## src/rtl/vga_board_capture.sv

```systemverilog
// vga_board_capture
// Loopback receiver for the TinyVGA PMOD byte of the Game-of-Life VGA top.
// The raster position is rebuilt from the hsync/vsync falling edges only.
// Once tracking is locked, one full frame can be captured. Capturing samples
// the centre pixel of every displayed 8x8 cell and streams the 256 board bits
// together with their board index.
module vga_board_capture #(
    parameter int H_TOTAL      = 800,
    parameter int V_TOTAL      = 525,
    parameter int H_SYNC_START = 656,
    parameter int V_SYNC_START = 490
) (
    input  logic       clk,
    input  logic       rst_n,
    input  logic [7:0] vga_in,
    input  logic       cap_en,
    output logic       locked,
    output logic       sync_err,
    output logic       cap_busy,
    output logic       cell_valid,
    output logic [7:0] cell_addr,
    output logic       cell_alive,
    output logic       frame_done
);

    // PMOD byte layout: {hsync, B0, G0, R0, vsync, B1, G1, R1}
    localparam int HS_BIT = 7;
    localparam int VS_BIT = 3;
    localparam int G1_BIT = 1;
    localparam int R1_BIT = 0;

    localparam logic [9:0]  H_LAST  = 10'(H_TOTAL - 1);
    localparam logic [9:0]  V_LAST  = 10'(V_TOTAL - 1);
    localparam logic [9:0]  H_SYNC  = 10'(H_SYNC_START);
    localparam logic [9:0]  V_SYNC  = 10'(V_SYNC_START);
    localparam logic [10:0] H_GAP   = 11'(H_TOTAL - 1);
    localparam logic [10:0] GAP_MAX = 11'h7FF;

    // The board is 16x16 cells of 8x8 pixels. It is drawn at hpos 192..319
    // and vpos 256..383. Because of where the window starts, hpos[6:3] runs
    // 8..15 and then 0..7 across a row.
    localparam logic [9:0] BOARD_H_LO  = 10'd192;
    localparam logic [9:0] BOARD_H_HI  = 10'd319;
    localparam logic [9:0] BOARD_V_LO  = 10'd256;
    localparam logic [9:0] BOARD_V_HI  = 10'd383;
    localparam logic [2:0] CELL_CENTRE = 3'd4;
    localparam logic [7:0] LAST_CELL   = 8'd255;

    typedef enum logic [1:0] {
        ST_UNLOCKED   = 2'd0,
        ST_IDLE       = 2'd1,
        ST_WAIT_FRAME = 2'd2,
        ST_CAPTURE    = 2'd3
    } state_e;

    // Input stage
    logic [7:0]  s_q, s_prev_q;
    logic        hs_fall, vs_fall;

    // Raster tracking
    logic [9:0]  hc_q, hc_d, vc_q, vc_d;
    logic [9:0]  hc_cur, vc_cur;
    logic [10:0] hs_gap_q, hs_gap_d;
    logic        hs_seen_q, hs_pair_ok_q, hs_pair_ok_d;

    // Capture control
    state_e      state_q, state_d;
    logic [7:0]  cell_cnt_q, cell_cnt_d;
    logic        sync_bad, take_cell, last_cell;
    logic        in_board, cell_hit;
    logic [7:0]  disp_idx;

    // Registered outputs
    logic        sync_err_q, cell_valid_q, cell_alive_q, frame_done_q;
    logic [7:0]  cell_addr_q;

    // The blue and upper-nibble colour bits carry nothing this block needs.
    logic        unused_pmod_bits;
    assign unused_pmod_bits = ^{s_q[6:4], s_q[2], s_prev_q[6:4], s_prev_q[2:0]};

    assign hs_fall = s_prev_q[HS_BIT] & ~s_q[HS_BIT];
    assign vs_fall = s_prev_q[VS_BIT] & ~s_q[VS_BIT];

    // Register the PMOD byte and keep the previous sample for edge detection.
    always_ff @(posedge clk or negedge rst_n) begin
        if (!rst_n) begin
            s_q      <= 8'hFF;
            s_prev_q <= 8'hFF;
        end else begin
            s_q      <= vga_in;
            s_prev_q <= s_q;
        end
    end

    // Position of the sample in s. A sync fall pins that sample to the sync
    // start position. The registers hold the free-running prediction, and the
    // lock check compares against that prediction.
    always_comb begin
        hc_cur = hc_q;
        vc_cur = vc_q;
        if (hs_fall) begin
            hc_cur = H_SYNC;
        end
        if (vs_fall) begin
            vc_cur = V_SYNC;
        end
        hc_d = (hc_cur == H_LAST) ? 10'd0 : hc_cur + 10'd1;
        vc_d = vc_cur;
        if (hc_cur == H_LAST) begin
            vc_d = (vc_cur == V_LAST) ? 10'd0 : vc_cur + 10'd1;
        end
    end

    // Advance the raster counters so they follow the next sample into s.
    always_ff @(posedge clk or negedge rst_n) begin
        if (!rst_n) begin
            hc_q <= 10'd0;
            vc_q <= 10'd0;
        end else begin
            hc_q <= hc_d;
            vc_q <= vc_d;
        end
    end

    // Measure the spacing of hsync falls. A lock needs the latest two falls to
    // be exactly one line apart.
    always_comb begin
        if (hs_fall) begin
            hs_gap_d = 11'd0;
        end else if (hs_gap_q == GAP_MAX) begin
            hs_gap_d = hs_gap_q;
        end else begin
            hs_gap_d = hs_gap_q + 11'd1;
        end
        hs_pair_ok_d = hs_pair_ok_q;
        if (hs_fall) begin
            hs_pair_ok_d = hs_seen_q && (hs_gap_q == H_GAP);
        end
    end

    // Hold the hsync spacing measurement.
    always_ff @(posedge clk or negedge rst_n) begin
        if (!rst_n) begin
            hs_gap_q     <= 11'd0;
            hs_seen_q    <= 1'b0;
            hs_pair_ok_q <= 1'b0;
        end else begin
            hs_gap_q     <= hs_gap_d;
            hs_seen_q    <= hs_seen_q | hs_fall;
            hs_pair_ok_q <= hs_pair_ok_d;
        end
    end

    assign sync_bad = (hs_fall && (hc_q != H_SYNC)) || (vs_fall && (vc_q != V_SYNC));

    assign in_board = (hc_cur >= BOARD_H_LO) && (hc_cur <= BOARD_H_HI) &&
                      (vc_cur >= BOARD_V_LO) && (vc_cur <= BOARD_V_HI);
    assign cell_hit = in_board && (hc_cur[2:0] == CELL_CENTRE) && (vc_cur[2:0] == CELL_CENTRE);
    assign disp_idx = {vc_cur[6:3], hc_cur[6:3]};

    // Lock and capture sequencing. A sync contradiction wins over everything
    // else and drops any capture in progress.
    always_comb begin
        state_d    = state_q;
        cell_cnt_d = cell_cnt_q;
        take_cell  = 1'b0;
        last_cell  = 1'b0;
        case (state_q)
            ST_UNLOCKED: begin
                if (vs_fall && hs_pair_ok_q) begin
                    state_d = ST_IDLE;
                end
            end
            ST_IDLE: begin
                if (sync_bad) begin
                    state_d = ST_UNLOCKED;
                end else if (cap_en) begin
                    state_d = ST_WAIT_FRAME;
                end
            end
            ST_WAIT_FRAME: begin
                if (sync_bad) begin
                    state_d = ST_UNLOCKED;
                end else if ((hc_cur == 10'd0) && (vc_cur == 10'd0)) begin
                    state_d    = ST_CAPTURE;
                    cell_cnt_d = 8'd0;
                end
            end
            ST_CAPTURE: begin
                if (sync_bad) begin
                    state_d = ST_UNLOCKED;
                end else if (cell_hit) begin
                    take_cell  = 1'b1;
                    cell_cnt_d = cell_cnt_q + 8'd1;
                    if (cell_cnt_q == LAST_CELL) begin
                        last_cell = 1'b1;
                        state_d   = ST_IDLE;
                    end
                end
            end
            default: begin
                state_d = ST_UNLOCKED;
            end
        endcase
    end

    // State and cell counter registers.
    always_ff @(posedge clk or negedge rst_n) begin
        if (!rst_n) begin
            state_q    <= ST_UNLOCKED;
            cell_cnt_q <= 8'd0;
        end else begin
            state_q    <= state_d;
            cell_cnt_q <= cell_cnt_d;
        end
    end

    // Output registers. Address and state are held between cell pulses.
    // The display shows board cell c+1 at position c, so the index is bumped
    // by one and allowed to wrap.
    always_ff @(posedge clk or negedge rst_n) begin
        if (!rst_n) begin
            sync_err_q   <= 1'b0;
            cell_valid_q <= 1'b0;
            cell_addr_q  <= 8'd0;
            cell_alive_q <= 1'b0;
            frame_done_q <= 1'b0;
        end else begin
            sync_err_q   <= sync_bad && (state_q != ST_UNLOCKED);
            cell_valid_q <= take_cell;
            frame_done_q <= last_cell;
            if (take_cell) begin
                cell_addr_q  <= disp_idx + 8'd1;
                cell_alive_q <= s_q[R1_BIT] & s_q[G1_BIT];
            end
        end
    end

    assign locked     = (state_q != ST_UNLOCKED);
    assign cap_busy   = (state_q == ST_WAIT_FRAME) || (state_q == ST_CAPTURE);
    assign sync_err   = sync_err_q;
    assign cell_valid = cell_valid_q;
    assign cell_addr  = cell_addr_q;
    assign cell_alive = cell_alive_q;
    assign frame_done = frame_done_q;

endmodule

```

## config.mk

```make
export PLATFORM = asap7
export DESIGN_NAME = vga_board_capture
export DESIGN_NICKNAME = d
export VERILOG_FILES = /design/src/rtl/vga_board_capture.sv
export SDC_FILE = /design/constraint.sdc
export NUM_CORES = 1
export LEC_CHECK = 0
export ABC_AREA = 0
export BUFFER_PORTS_ARGS = -buffer_cell BUFx2_ASAP7_75t_R
export CORE_ASPECT_RATIO = 0.75
export CORE_MARGIN = 1.2
export CORE_UTILIZATION = 46
export CORNER = TC
export DETAILED_ROUTE_END_ITERATION = 16
export PLACE_DENSITY = 0.65
export SYNTH_ARGS = -nofsm -noshare
export SYNTH_HDL_FRONTEND = slang
export SYNTH_SLANG_ARGS = --single-unit
```

## constraint.sdc

```tcl
# times in ps, capacitances in fF
create_clock -name clk -period 385 [get_ports clk]
set_clock_uncertainty 20 [all_clocks]
set_input_delay 57.75 -clock clk [delete_from_list [all_inputs] [get_ports clk]]
set_output_delay 57.75 -clock clk [all_outputs]
set_load 2 [all_outputs]
```

## asap7_excerpts/config.mk

```make
# Excerpt of asap7/config.mk
# The design's config.mk overrides what is set with ?=.
export DONT_USE_CELLS          = *x1p*_ASAP7* *xp*_ASAP7*
export DONT_USE_CELLS          += SDF* ICG*
export MIN_ROUTING_LAYER       ?= M2
export MIN_CLK_ROUTING_LAYER   ?= M4
export MAX_ROUTING_LAYER       ?= M7
```

## asap7_excerpts/tech.lef

```lef
# Excerpt of asap7/lef/asap7_tech_1x_201209.lef
LAYER M2
  TYPE ROUTING ;
  DIRECTION HORIZONTAL ;
  WIDTH 0.018 ;
  PITCH 0.045 0.036 ;
END M2
LAYER M3
  TYPE ROUTING ;
  DIRECTION VERTICAL ;
  PITCH 0.036 ;
  WIDTH 0.018 ;
END M3
LAYER M4
  TYPE ROUTING ;
  DIRECTION HORIZONTAL ;
  PITCH 0.048 ;
  WIDTH 0.024 ;
END M4
LAYER M5
  TYPE ROUTING ;
  DIRECTION VERTICAL ;
  PITCH 0.048 ;
  WIDTH 0.024 ;
END M5
LAYER M6
  TYPE ROUTING ;
  DIRECTION HORIZONTAL ;
  PITCH 0.064 ;
  WIDTH 0.032 ;
END M6
LAYER M7
  TYPE ROUTING ;
  DIRECTION VERTICAL ;
  PITCH 0.064 ;
  WIDTH 0.032 ;
  TYPE ROUTING ;
  DIRECTION VERTICAL ;
END M7
# Excerpt of asap7/lef/asap7sc7p5t_28_R_1x_220121a.lef
SITE asap7sc7p5t
  CLASS CORE ;
  SIZE 0.054 BY 0.270 ;
END asap7sc7p5t
```

## asap7_excerpts/setRC.tcl

```tcl
# Excerpt of asap7/setRC.tcl
# Resistance in kohm and capacitance in fF, per um of wire. Final timing uses extracted values instead.
set_layer_rc -layer M2 -resistance 4.62311E-02 -capacitance 1.84542E-01
set_layer_rc -layer M3 -resistance 3.63251E-02 -capacitance 1.53955E-01
set_layer_rc -layer M4 -resistance 2.03083E-02 -capacitance 1.89434E-01
set_layer_rc -layer M5 -resistance 1.93005E-02 -capacitance 1.71593E-01
set_layer_rc -layer M6 -resistance 1.18619E-02 -capacitance 1.76146E-01
set_layer_rc -layer M7 -resistance 1.25311E-02 -capacitance 1.47030E-01
set_wire_rc -signal -resistance 3.23151E-02 -capacitance 1.73323E-01
set_wire_rc -clock -resistance 5.13971E-02 -capacitance 1.44549E-01
```

## asap7_excerpts/cells.lib

```liberty
/* Excerpt of the cell library that the flow read, with its values unchanged. Cells: for some kinds
   of gate, the type with the most total area after synthesis (run 1). It also covers part of the
   worst setup path after layout (run 1). Some of that path's arcs have their delay table, with only
   the index points near the path's slews and loads. Of an arc's conditions, only those that set its
   delay on the path are kept. Further tables are examples, with their first few index points only.
   All files have the units and conditions of the first. Other cells, attributes and tables are
   omitted. */
/* asap7/lib/NLDM/asap7sc7p5t_AO_RVT_TT_nldm_211120.lib.gz */
library (asap7sc7p5t_AO_RVT_TT_nldm_211120) {
  delay_model : table_lookup;
  capacitive_load_unit (1,ff);
  leakage_power_unit : "1pW";
  time_unit : "1ps";
  voltage_unit : "1V";
  input_threshold_pct_fall : 50;
  input_threshold_pct_rise : 50;
  nom_temperature : 25;
  nom_voltage : 0.7;
  output_threshold_pct_fall : 50;
  output_threshold_pct_rise : 50;
  slew_lower_threshold_pct_fall : 10;
  slew_lower_threshold_pct_rise : 10;
  slew_upper_threshold_pct_fall : 90;
  slew_upper_threshold_pct_rise : 90;
  operating_conditions (PVT_0P7V_25C) {
    process : 1;
    temperature : 25;
    voltage : 0.7;
  }
  lu_table_template (delay_template_7x7_x1) {
    variable_1 : input_net_transition;
    variable_2 : total_output_net_capacitance;
  }
  cell (AOI21x1_ASAP7_75t_R) {
    area : 0.11664;
    pin (Y) {
      direction : output;
      function : "(!A1 * !B) + (!A2 * !B)";
      max_capacitance : 23.04;
      timing () {
        related_pin : "B";
        timing_sense : negative_unate;
        timing_type : combinational;
        when : "(A1 * !A2)";
        cell_rise (delay_template_7x7_x1) {
          index_1 ("10, 20");
          index_2 ("0.36, 0.72, 1.44");
          values ( \
            "10.3047, 11.7541, 14.7002", \
            "13.0771, 14.8806, 17.9231" \
          );
        }
      }
    }
    pin (A1) {
      direction : input;
      capacitance : 1.11252;
      rise_capacitance : 1.09883;
      fall_capacitance : 1.11252;
    }
    pin (A2) {
      direction : input;
      capacitance : 0.963289;
      rise_capacitance : 0.963289;
      fall_capacitance : 0.962465;
    }
    pin (B) {
      direction : input;
      capacitance : 1.13437;
      rise_capacitance : 1.13437;
      fall_capacitance : 1.1324;
    }
  }
}
/* asap7/lib/NLDM/asap7sc7p5t_INVBUF_RVT_TT_nldm_220122.lib.gz */
library (asap7sc7p5t_INVBUF_RVT_TT_nldm_211120) {
  lu_table_template (delay_template_7x7_x1) {
    variable_1 : input_net_transition;
    variable_2 : total_output_net_capacitance;
  }
  cell (INVx1_ASAP7_75t_R) {
    area : 0.04374;
    leakage_power () {
      value : 51.1588;
    }
    pin (Y) {
      direction : output;
      function : "!A";
      max_capacitance : 46.08;
    }
    pin (A) {
      direction : input;
      capacitance : 0.619928;
      rise_capacitance : 0.619928;
      fall_capacitance : 0.619647;
    }
  }
  cell (INVx5_ASAP7_75t_R) {
    area : 0.10206;
    pin (Y) {
      direction : output;
      function : "!A";
      max_capacitance : 184.32;
      timing () {
        related_pin : "A";
        timing_sense : negative_unate;
        timing_type : combinational;
        cell_fall (delay_template_7x7_x1) {
          index_1 ("40, 80, 160");
          index_2 ("11.52, 23.04");
          values ( \
            "21.9666, 31.1393", \
            "29.2722, 41.9583", \
            "38.8749, 56.4584" \
          );
        }
      }
    }
    pin (A) {
      direction : input;
      capacitance : 2.90749;
      rise_capacitance : 2.90695;
      fall_capacitance : 2.90749;
    }
  }
}
/* asap7/lib/NLDM/asap7sc7p5t_OA_RVT_TT_nldm_211120.lib.gz */
library (asap7sc7p5t_OA_RVT_TT_nldm_211120) {
  lu_table_template (delay_template_7x7_x1) {
    variable_1 : input_net_transition;
    variable_2 : total_output_net_capacitance;
  }
  cell (OA211x2_ASAP7_75t_R) {
    area : 0.11664;
    pin (Y) {
      direction : output;
      function : "(A1 * B * C) + (A2 * B * C)";
      max_capacitance : 92.16;
      timing () {
        related_pin : "B";
        timing_sense : positive_unate;
        timing_type : combinational;
        when : "(A1 * A2 * C)";
        cell_fall (delay_template_7x7_x1) {
          index_1 ("40, 80");
          index_2 ("1.44, 2.88");
          values ( \
            "47.7278, 51.6978", \
            "61.6576, 65.7377" \
          );
        }
      }
    }
    pin (A1) {
      direction : input;
      capacitance : 0.488092;
      rise_capacitance : 0.483123;
      fall_capacitance : 0.488092;
    }
    pin (A2) {
      direction : input;
      capacitance : 0.516908;
      rise_capacitance : 0.516651;
      fall_capacitance : 0.516908;
    }
    pin (B) {
      direction : input;
      capacitance : 0.393812;
      rise_capacitance : 0.393812;
      fall_capacitance : 0.387549;
    }
    pin (C) {
      direction : input;
      capacitance : 0.404454;
      rise_capacitance : 0.404454;
      fall_capacitance : 0.395856;
    }
  }
  cell (OA21x2_ASAP7_75t_R) {
    area : 0.10206;
    pin (Y) {
      direction : output;
      function : "(A1 * B) + (A2 * B)";
      max_capacitance : 92.16;
      timing () {
        related_pin : "A2";
        timing_sense : positive_unate;
        timing_type : combinational;
        cell_fall (delay_template_7x7_x1) {
          index_1 ("5, 10");
          index_2 ("2.88, 5.76");
          values ( \
            "27.2029, 32.9431", \
            "28.5773, 34.3032" \
          );
        }
      }
    }
    pin (A1) {
      direction : input;
      capacitance : 0.554684;
      rise_capacitance : 0.547145;
      fall_capacitance : 0.554684;
    }
    pin (A2) {
      direction : input;
      capacitance : 0.584891;
      rise_capacitance : 0.583924;
      fall_capacitance : 0.584891;
    }
    pin (B) {
      direction : input;
      capacitance : 0.572654;
      rise_capacitance : 0.572654;
      fall_capacitance : 0.565111;
    }
  }
}
/* asap7/lib/NLDM/asap7sc7p5t_SEQ_RVT_TT_nldm_220123.lib */
library (asap7sc7p5t_SEQ_RVT_TT_nldm_220123) {
  lu_table_template (delay_template_7x7) {
    variable_1 : input_net_transition;
    variable_2 : total_output_net_capacitance;
  }
  power_lut_template (passive_power_template_7x1) {
    variable_1 : input_transition_time;
  }
  cell (DFFASRHQNx1_ASAP7_75t_R) {
    area : 0.37908;
    leakage_power () {
      value : 288.555;
    }
    pin (QN) {
      direction : output;
      function : "IQN";
      max_capacitance : 46.08;
      timing () {
        related_pin : "CLK";
        timing_sense : non_unate;
        timing_type : rising_edge;
        cell_rise (delay_template_7x7) {
          index_1 ("10, 20, 40");
          index_2 ("2.88, 5.76, 11.52");
          values ( \
            "66.7304, 80.8384, 105.117", \
            "70.0939, 84.197, 108.496", \
            "75.668, 89.7751, 114.05" \
          );
        }
      }
    }
    pin (CLK) {
      direction : input;
      capacitance : 0.462899;
      rise_capacitance : 0.462899;
      fall_capacitance : 0.461096;
      internal_power () {
        when : "(!D * !RESETN * !SETN * !QN)";
        rise_power (passive_power_template_7x1) {
          index_1 ("5, 10");
          values ( \
            "0.267014, 0.264108" \
          );
        }
      }
    }
    pin (D) {
      direction : input;
      capacitance : 0.561679;
      rise_capacitance : 0.561679;
      fall_capacitance : 0.558755;
    }
    pin (RESETN) {
      direction : input;
      capacitance : 0.73979;
      rise_capacitance : 0.73979;
      fall_capacitance : 0.737324;
    }
    pin (SETN) {
      direction : input;
      capacitance : 1.07945;
      rise_capacitance : 1.07724;
      fall_capacitance : 1.07945;
    }
    ff (IQN,IQNN) {
      clear : "!SETN";
      clocked_on : "CLK";
      next_state : "!D";
      preset : "!RESETN";
    }
  }
}
/* asap7/lib/NLDM/asap7sc7p5t_SIMPLE_RVT_TT_nldm_211120.lib.gz */
library (asap7sc7p5t_SIMPLE_RVT_TT_nldm_211120) {
  lu_table_template (delay_template_7x7_x1) {
    variable_1 : input_net_transition;
    variable_2 : total_output_net_capacitance;
  }
  cell (AND3x1_ASAP7_75t_R) {
    area : 0.08748;
    leakage_power () {
      value : 100.76;
    }
    pin (Y) {
      direction : output;
      function : "(A * B * C)";
      max_capacitance : 46.08;
      timing () {
        related_pin : "C";
        timing_sense : positive_unate;
        timing_type : combinational;
        cell_fall (delay_template_7x7_x1) {
          index_1 ("20, 40");
          index_2 ("0.72, 1.44");
          values ( \
            "20.4921, 23.1757", \
            "25.9776, 28.7748" \
          );
        }
      }
    }
    pin (A) {
      direction : input;
      capacitance : 0.589755;
      rise_capacitance : 0.589102;
      fall_capacitance : 0.589755;
    }
    pin (B) {
      direction : input;
      capacitance : 0.553015;
      rise_capacitance : 0.553015;
      fall_capacitance : 0.541101;
    }
    pin (C) {
      direction : input;
      capacitance : 0.55229;
      rise_capacitance : 0.55229;
      fall_capacitance : 0.539277;
    }
  }
  cell (NAND2x1_ASAP7_75t_R) {
    area : 0.08748;
    leakage_power () {
      value : 91.2355;
    }
    pin (Y) {
      direction : output;
      function : "(!A) + (!B)";
      max_capacitance : 46.08;
    }
    pin (A) {
      direction : input;
      capacitance : 0.990183;
      rise_capacitance : 0.990183;
      fall_capacitance : 0.953971;
    }
    pin (B) {
      direction : input;
      capacitance : 0.990331;
      rise_capacitance : 0.988843;
      fall_capacitance : 0.990331;
    }
  }
  cell (NAND3x2_ASAP7_75t_R) {
    area : 0.2916;
    pin (Y) {
      direction : output;
      function : "(!A) + (!B) + (!C)";
      max_capacitance : 92.16;
      timing () {
        related_pin : "C";
        timing_sense : negative_unate;
        timing_type : combinational;
        cell_rise (delay_template_7x7_x1) {
          index_1 ("10, 20, 40");
          index_2 ("11.52, 23.04");
          values ( \
            "37.1671, 60.2632", \
            "40.6986, 63.8066", \
            "48.3052, 71.2687" \
          );
        }
      }
    }
    pin (A) {
      direction : input;
      capacitance : 2.64384;
      rise_capacitance : 2.63564;
      fall_capacitance : 2.64384;
    }
    pin (B) {
      direction : input;
      capacitance : 2.58437;
      rise_capacitance : 2.58437;
      fall_capacitance : 2.48256;
    }
    pin (C) {
      direction : input;
      capacitance : 2.38467;
      rise_capacitance : 2.38467;
      fall_capacitance : 2.26772;
    }
  }
}
```

# == The excerpt's cells in the synthesized netlist (run 1) ==
# synth_cells_by_type
lib_cell,count,area_um2
DFFASRHQNx1,61,23.124
AND3x1,24,2.100
NAND2x1,24,2.100
INVx1,38,1.662
OA21x2,12,1.225
OA211x2,5,0.583
AOI21x1,3,0.350
NAND3x2,1,0.292
INVx5,1,0.102
types not in the excerpt (36),164,18.312
total,333,49.849

# == Slew, load and delay along the final worst setup path (run 1) ==
# Loads are pin plus wire capacitance. Wire resistance can move a delay away from a plain table lookup.
# layout_path_start
path_type,register -> register
launch_clk_at_ps,62.8
# layout_arcs
lib_cell,pins,edges,wire_delay_in_ps,input_slew_ps,load_fF,cell_delay_ps
DFFASRHQNx1,CLK->QN,rise->rise,0.0,23.1,7.42,91.2
INVx1,A->Y,rise->fall,1.1,80.1,2.70,31.9
AND3x1,C->Y,fall->fall,0.2,36.9,0.65,24.8
OA21x2,A2->Y,fall->fall,0.0,9.0,3.03,28.5
NAND3x2,C->Y,fall->rise,0.2,16.9,11.56,39.2
INVx5,A->Y,rise->fall,0.7,65.4,16.88,30.5
OA211x2,B->Y,fall->fall,1.0,41.9,1.24,47.8
AOI21x1,B->Y,fall->rise,0.1,14.9,0.64,12.9
# layout_path_end
arrival_time_ps,373.0
required_ps,407.8
slack_ps,34.8

==> results of run 1 <==
critical path: cells and delay by family, from the launching register on:
kind	cells	cell delay, ps
and+or+nand+nor	2	64
DFF	1	91
buffers and inverters	2	62
AOI/OAI and AO/OA	3	89
metal layers:
metal  global-route usage, %  share of wire [%]  vias up
M4                     2.323                7.9       24
M6                         0                  0        0
M1                         -                  -     1254
M2                     16.88                 44     1897
M3                     12.08                 46      156
M5                     1.711                2.1        0
M7                         0                  0        -
synthesized netlist by cell type (all sizes together), types with 8 or more instances:
cell type	n
INV	45
OR4	9
OA21	12
NAND2	26
AND2	22
XNOR2	12
NOR2	13
AND4	13
OR3	12
OR2	10
AO21	21
AND3	25
DFFASRHQN	61
OAI21	8
BUF	10
cell families (layout without fill, tap and decap cells):
kind of cell / Yosys count / after routing / synth area share, %
flops: 61 / 61 / 46.39
other cells: 1 / 61 / 0.08774
simple gates: 140 / 140 / 28.05
buf+inv: 55 / 97 / 6.756
compound gates: 60 / 60 / 13.42
xor+xnor: 16 / 16 / 5.294
layout by cell type (no fill, tap or decap), types with 4 or more instances in the layout:
cell type | Yosys | routed
OR3x1 | 12 | 12
AO21x1 | 18 | 18
OAI21x1 | 8 | 8
AND3x1 | 24 | 24
OA21x2 | 12 | 12
XNOR2x2 | 10 | 10
INVx1 | 38 | 38
AND4x1 | 12 | 12
BUFx2 | 4 | 29
DFFASRHQNx1 | 61 | 61
OR4x1 | 8 | 8
NAND2x1 | 24 | 24
OR2x2 | 10 | 10
BUFx4 | 0 | 9
OA211x2 | 5 | 5
AOI211x1 | 5 | 5
NOR2x1 | 13 | 13
AND2x2 | 20 | 20
AND5x1 | 4 | 4
TIEHIx1 | 1 | 61
BUFx3 | 1 | 7
layout make-up:
type | count | area (sq um) | area share, %
Tie cell | 61 | 2.668 | 4.625
Inverter | 45 | 2.172 | 3.765
Clock buffer | 12 | 1.473 | 2.552
Multi-Input combinational cell | 216 | 23.31 | 40.41
Timing Repair Buffer | 36 | 2.726 | 4.726
Sequential cell | 61 | 23.12 | 40.08
Clock inverter | 4 | 0.3499 | 0.6065
Tap cell | 64 | 1.866 | 3.235
path summary, 6_finish.rpt:
kind | from | to | slack (ps) | cells after the start
hold reg to reg | cell_alive$_DFFE_PN0P_ | cell_alive$_DFFE_PN0P_ | 37 | 1
setup reg to reg | hc_q[6]$_DFF_PN0_ | cell_addr[1]$_DFFE_PN0P_ | 35 | 7
min in group asynchronous | rst_n | cell_alive$_DFFE_PN0P_ | 8 | 2
max in group asynchronous | rst_n | hs_gap_q[8]$_DFFE_PN0P_ | 235 | 3
hold / removal | vga_in[0] | s_q[0]$_DFF_PN1_ | 7 | 3
setup / recovery | hc_q[6]$_DFF_PN0_ | cell_addr[1]$_DFFE_PN0P_ | 35 | 7
registers in the layout, indices dropped and copies added (netlist names):
register / flops
hs_seen_q: 1
hs_gap_q: 11
cell_valid: 1
state_q: 2
hs_pair_ok_q: 1
s_q: 4
cell_cnt_q: 8
cell_addr: 8
sync_err: 1
s_prev_q: 2
cell_alive: 1
vc_q: 10
frame_done: 1
hc_q: 10
power groups by stage:
stage / Sequential [W] / Combinational, W / Clock [W]
2_1_floorplan: 0.000166 / 0.0000922 / 0
3_3_place_gp: 0.000176 / 0.0000946 / 0
3_5_place_dp: 0.000176 / 0.0000960 / 0
4_1_cts: 0.000172 / 0.0000975 / 0.000151
5_1_grt: 0.000174 / 0.000103 / 0.000157
6_report: 0.000172 / 0.0000974 / 0.000148
timing repair:
item	in CTS	in global routing
endpoints found under the hold margin	13	0
hold buffers	9	0
resized for setup	0	0
per-stage QoR:
step	setup WS [ps]	hold WS [ps]
final	34.79	6.963
after global routing	24.32	3.534
after CTS	37.05	5.740
after detailed placement	37.90	37.13
after global placement	39.93	36.49
after floorplan	72.00	11.08
==> impl_metrics.json, run 1 <==
{
  "start_util_pct": 48.35,
  "fin_total_pwr_w": 0.0004180,
  "slew-limit-headroom_pct": 52.89,
  "synth_flop_cell": "DFFASRHQNx1",
  "grt_usage_pct": 6.708,
  "wl_m2_um": 384,
  "max_stage_delay_ps": 91,
  "dp.cells": 474,
  "hold_viol": 0,
  "rsz0062_at_grt": "false",
  "htree_levels": 3,
  "p_sw_w": 0.0001463,
  "drt_wl_total_um": 869,
  "ys_seq_elements": 61,
  "pwr-share-clk_pct": 35.5,
  "min_period_ps": 350.2,
  "worstPathRequired_ps": 408,
  "slew_viol_final": 0,
  "synth_cells": 333,
  "cp_slowest_cell": "DFFASRHQNx1",
  "num_rows": 32,
  "cts.clk_slew.worst_paths_ps": 23,
  "first_pass_iters": 3,
  "dpl.hpwl_um": 644.5,
  "setup_viol": 0,
  "peakVddDrop_v": 0.001683,
  "root_buffer": "BUFx4",
  "hold_class": "input port to flop",
  "synthDistinctLibCells": 45,
  "stdcell_count": 499,
  "nNetsFinal": 441,
  "yosysTopAreaCell": "DFFASRHQNx1",
  "vias": 3331,
  "internal_power_w": 0.0002716,
  "numCtsBuffers": 9,
  "grt_max_degree": 31,
  "yosysSeqAreaShare_pct": 46.39,
  "fin_crit_sh_pct": 90.96,
  "combPwrFrac_pct": 23.3,
  "drv_cap": 0,
  "drc": 0,
  "die_w_um": 14.42,
  "antennaDiodeCount": 0,
  "die_h_um": 11.42,
  "synth.top_cell.area_share_pct": 46.39,
  "final_util_pct": 55.95,
  "cts_setup_buffers": 0,
  "yosysWarnings": 1,
  "cts_buffer_depth": 2,
  "gr-total-overflow": 0,
  "gp_congestion": 0.5398,
  "wl_m3_um": 397,
  "core_area_sq_um": 103.1,
  "power.density_mw_per_mm2": 7245,
  "grt_pass1_vias": 2993,
  "critPathKind": "flop to flop",
  "grt_pass1_wl_um": 1440,
  "crit_path_cell_trace": "INVx1, AND3x1, OA21x2, NAND3x2, INVx5, OA211x2, AOI21x1",
  "die_area_sq_um": 164.6,
  "io_buffers": 20,
  "wire_per_inst_um": 1.741,
  "boundaryPins": 25,
  "critPathMaxFanout": 19,
  "drt_iter0_drc": 43,
  "tightest_slew_ps": 150.8,
  "synthArstFlopShare_pct": 100.0,
  "swShare_pct": 35.01,
  "seq_power_share_pct": 41.2,
  "end_kind": "flop",
  "wl_m4_um": 69,
  "tritoncts": "built",
  "cp.arrival_ps": 373,
  "vias_per_cell": 6.675,
  "avgSynthCellArea_sq_um": 0.1497,
  "start_kind": "flop",
  "drtAntennaViolNets": 0,
  "syn_area_sq_um": 49.85,
  "insertion_delay_ps": 63,
  "leakage_nw": 43.57,
  "drive_above_1_share_pct": 30.11,
  "nFillCells": 571,
  "area_growth_pct": 15.74,
  "tns_ps": 0,
  "place_area_sq_um": 55.21,
  "synthTopCellsByArea": "DFFASRHQNx1 (46%), AND3x1 (4.2%), NAND2x1 (4.2%)",
  "max_freq_mhz": 2855,
  "status": "finished, final reports clean",
  "cts.sinks": 61,
  "fin_area_sq_um": 57.69
}
Note: power is estimated with default switching activity, not from simulation.
==> run 2: changes to the inputs <==
--- a/config.mk
+++ b/config.mk
@@ -11,8 +11,10 @@
 export CORE_MARGIN = 1.2
 export CORE_UTILIZATION = 46
 export CORNER = TC
+export CTS_BUF_LIST = BUFx4_ASAP7_75t_R
 export DETAILED_ROUTE_END_ITERATION = 16
 export PLACE_DENSITY = 0.65
+export SETUP_SLACK_MARGIN = 40.0
 export SYNTH_ARGS = -nofsm -noshare
 export SYNTH_HDL_FRONTEND = slang
 export SYNTH_SLANG_ARGS = --single-unit
==> run 2 against run 1 <==
Sequential power barely moved. Fmax grew 3.4%. Combinational power rose by 8%. Global-route usage hardly changed. Count of clock-buffer cells in the layout shrank 3. Register-to-register slack improved by 11 ps. Sequential share of layout area fell by 0.40 points. Routed wire length increased by 0.92%. Non-clock buffer count is 11 higher.
==> impl_metrics.json, run 2 (synthesized netlist as in run 1, its figures left out) <==
{
  "status": "finished, final reports clean",
  "num_rows": 32,
  "nNetsFinal": 452,
  "cts_buffer_depth": 2,
  "drv_cap": 0,
  "gr-total-overflow": 0,
  "gp_congestion": 0.5398,
  "drtAntennaViolNets": 0,
  "grt_max_degree": 31,
  "reg2reg_from": "hc_q[0]$_DFF_PN0_",
  "hold_viol": 0,
  "antennaDiodeCount": 0,
  "grt_pass1_wl_um": 1451,
  "min_period_ps": 338.7,
  "power.density_mw_per_mm2": 6840,
  "tightest_slew_ps": 151.1,
  "max_freq_mhz": 2952,
  "cp.arrival_ps": 361,
  "numCtsBuffers": 9,
  "fin_crit_sh_pct": 87.98,
  "slew-limit-headroom_pct": 52.77,
  "leakage_nw": 44.40,
  "core_area_sq_um": 103.1,
  "io_buffers": 20,
  "largest_register_ffs": 11,
  "critPathKind": "flop to flop",
  "first_pass_iters": 3,
  "wl_m3_um": 398,
  "r2r-end": "cell_addr[1]$_DFFE_PN0P_",
  "slew_viol_final": 0,
  "wl_m2_um": 390,
  "worstHoldPathCells": 3,
  "nFillCells": 588,
  "drc": 0,
  "stdcell_count": 510,
  "die_w_um": 14.42,
  "r2r_slack_ps": 46,
  "area_growth_pct": 16.91,
  "boundaryPins": 25,
  "die_area_sq_um": 164.6,
  "worstPathRequired_ps": 407,
  "rsz0062_at_grt": "true",
  "cts_resized": 0,
  "critPathMaxFanout": 19,
  "wl_m4_um": 70,
  "tritoncts": "built",
  "start_kind": "flop",
  "peakVddDrop_v": 0.001700,
  "wire_per_inst_um": 1.720,
  "drive_above_1_share_pct": 31.84,
  "end_kind": "flop",
  "min_to": "s_q[0]$_DFF_PN1_",
  "setup_viol": 0,
  "vias": 3345,
  "cts.clk_slew.worst_paths_ps": 23,
  "drt_iter0_drc": 51,
  "root_buffer": "BUFx4",
  "dpl.hpwl_um": 644.5,
  "grt_usage_pct": 6.754,
  "dp.cells": 474,
  "post-place-ws_ps": 37.90,
  "start_util_pct": 48.35,
  "tns_ps": 0,
  "regMostFlops": "hs_gap_q",
  "die_h_um": 11.42,
  "htree_levels": 3,
  "setup_slack_ps": 46.28,
  "insertion_delay_ps": 63,
  "vias_per_cell": 6.559,
  "top_regs": "hs_gap_q x11, hc_q x10, vc_q x10",
  "cts.sinks": 61,
  "grt_pass1_vias": 3011,
  "drt_wl_total_um": 877,
  "final_cell_mix": "DFFASRHQNx1 (61), TIEHIx1 (61), INVx1 (38)",
  "reg2reg_depth": 7,
  "hold_class": "input port to flop",
  "min-delay-start": "vga_in[0]"
}
==> run 2: changes by cell type in the layout (fill, tap and decap cells not counted), sizes merged <==
cell / previous run / this run
BUF: 48 / 56
INV: 49 / 52
==> run 2: final cells by class <==
type,instances,area [sq um],area share (%)
Tap cell,64,1.866,3.202
Inverter,45,2.172,3.728
Clock inverter,7,0.5249,0.9007
Tie cell,61,2.668,4.578
Timing Repair Buffer,47,3.689,6.330
Multi-Input combinational cell,216,23.31,40.00
Clock buffer,9,0.9185,1.576
Sequential cell,61,23.12,39.68
==> run 2: worst max path at each step <==
stage	start	to	slack, ps
6_report	hc_q[0]$_DFF_PN0_	cell_addr[1]$_DFFE_PN0P_	46
3_3_place_gp	hc_q[6]$_DFF_PN0_	cell_addr[1]$_DFFE_PN0P_	40
3_5_place_dp	hc_q[6]$_DFF_PN0_	cell_addr[1]$_DFFE_PN0P_	38
4_1_cts	hc_q[0]$_DFF_PN0_	cell_addr[1]$_DFFE_PN0P_	43
2_1_floorplan	s_q[7]$_DFF_PN1_	cell_cnt_q[1]$_DFFE_PN0P_	72
5_1_grt	hc_q[0]$_DFF_PN0_	cell_addr[1]$_DFFE_PN0P_	38
==> run 2: per-layer routing <==
metal | global-route usage, % | part of all wire (%) | vias to the layer above
M1 | - | - | 1276
M3 | 12.00 | 45 | 157
M4 | 2.323 | 8.0 | 21
M2 | 17.21 | 44 | 1891
M7 | 0 | 0 | -
M5 | 1.711 | 2.1 | 0
M6 | 0 | 0 | 0
==> run 2: critical path, cell delays in order (launching register included) <==
cell         delay (ps)
DFFASRHQNx1          80
AND3x1               26
OA211x2              37
OA21x2               24
NAND3x2              39
INVx5                31
OA211x2              48
AOI21x1              13
==> run 2: repair_timing <==
item                                    4_1_cts  5_1_grt
endpoints found under the hold margin        13        0
setup buffers                                 2        9
endpoints found under the setup margin        1        3
hold buffers                                  9        0
==> run 2: metrics by stage <==
stage	util, %	hold WS [ps]	power, W	cell area [sq um]
after global routing	56.52	3.536	0.0004155	58.28
final	56.52	7.074	0.0003986	58.28
after CTS	55.76	5.733	0.0003954	57.49
after floorplan	-	11.08	0.0002580	52.47
after detailed placement	53.55	37.13	0.0002720	55.21
after global placement	53.55	36.49	0.0002705	55.21
==> run 2: power by group <==
part	switching (W)	internal, W	leakage, nW
sequential	0.0000220	0.000148	9.79
combinational	0.0000519	0.0000535	33.0
clock	0.0000740	0.0000489	1.64
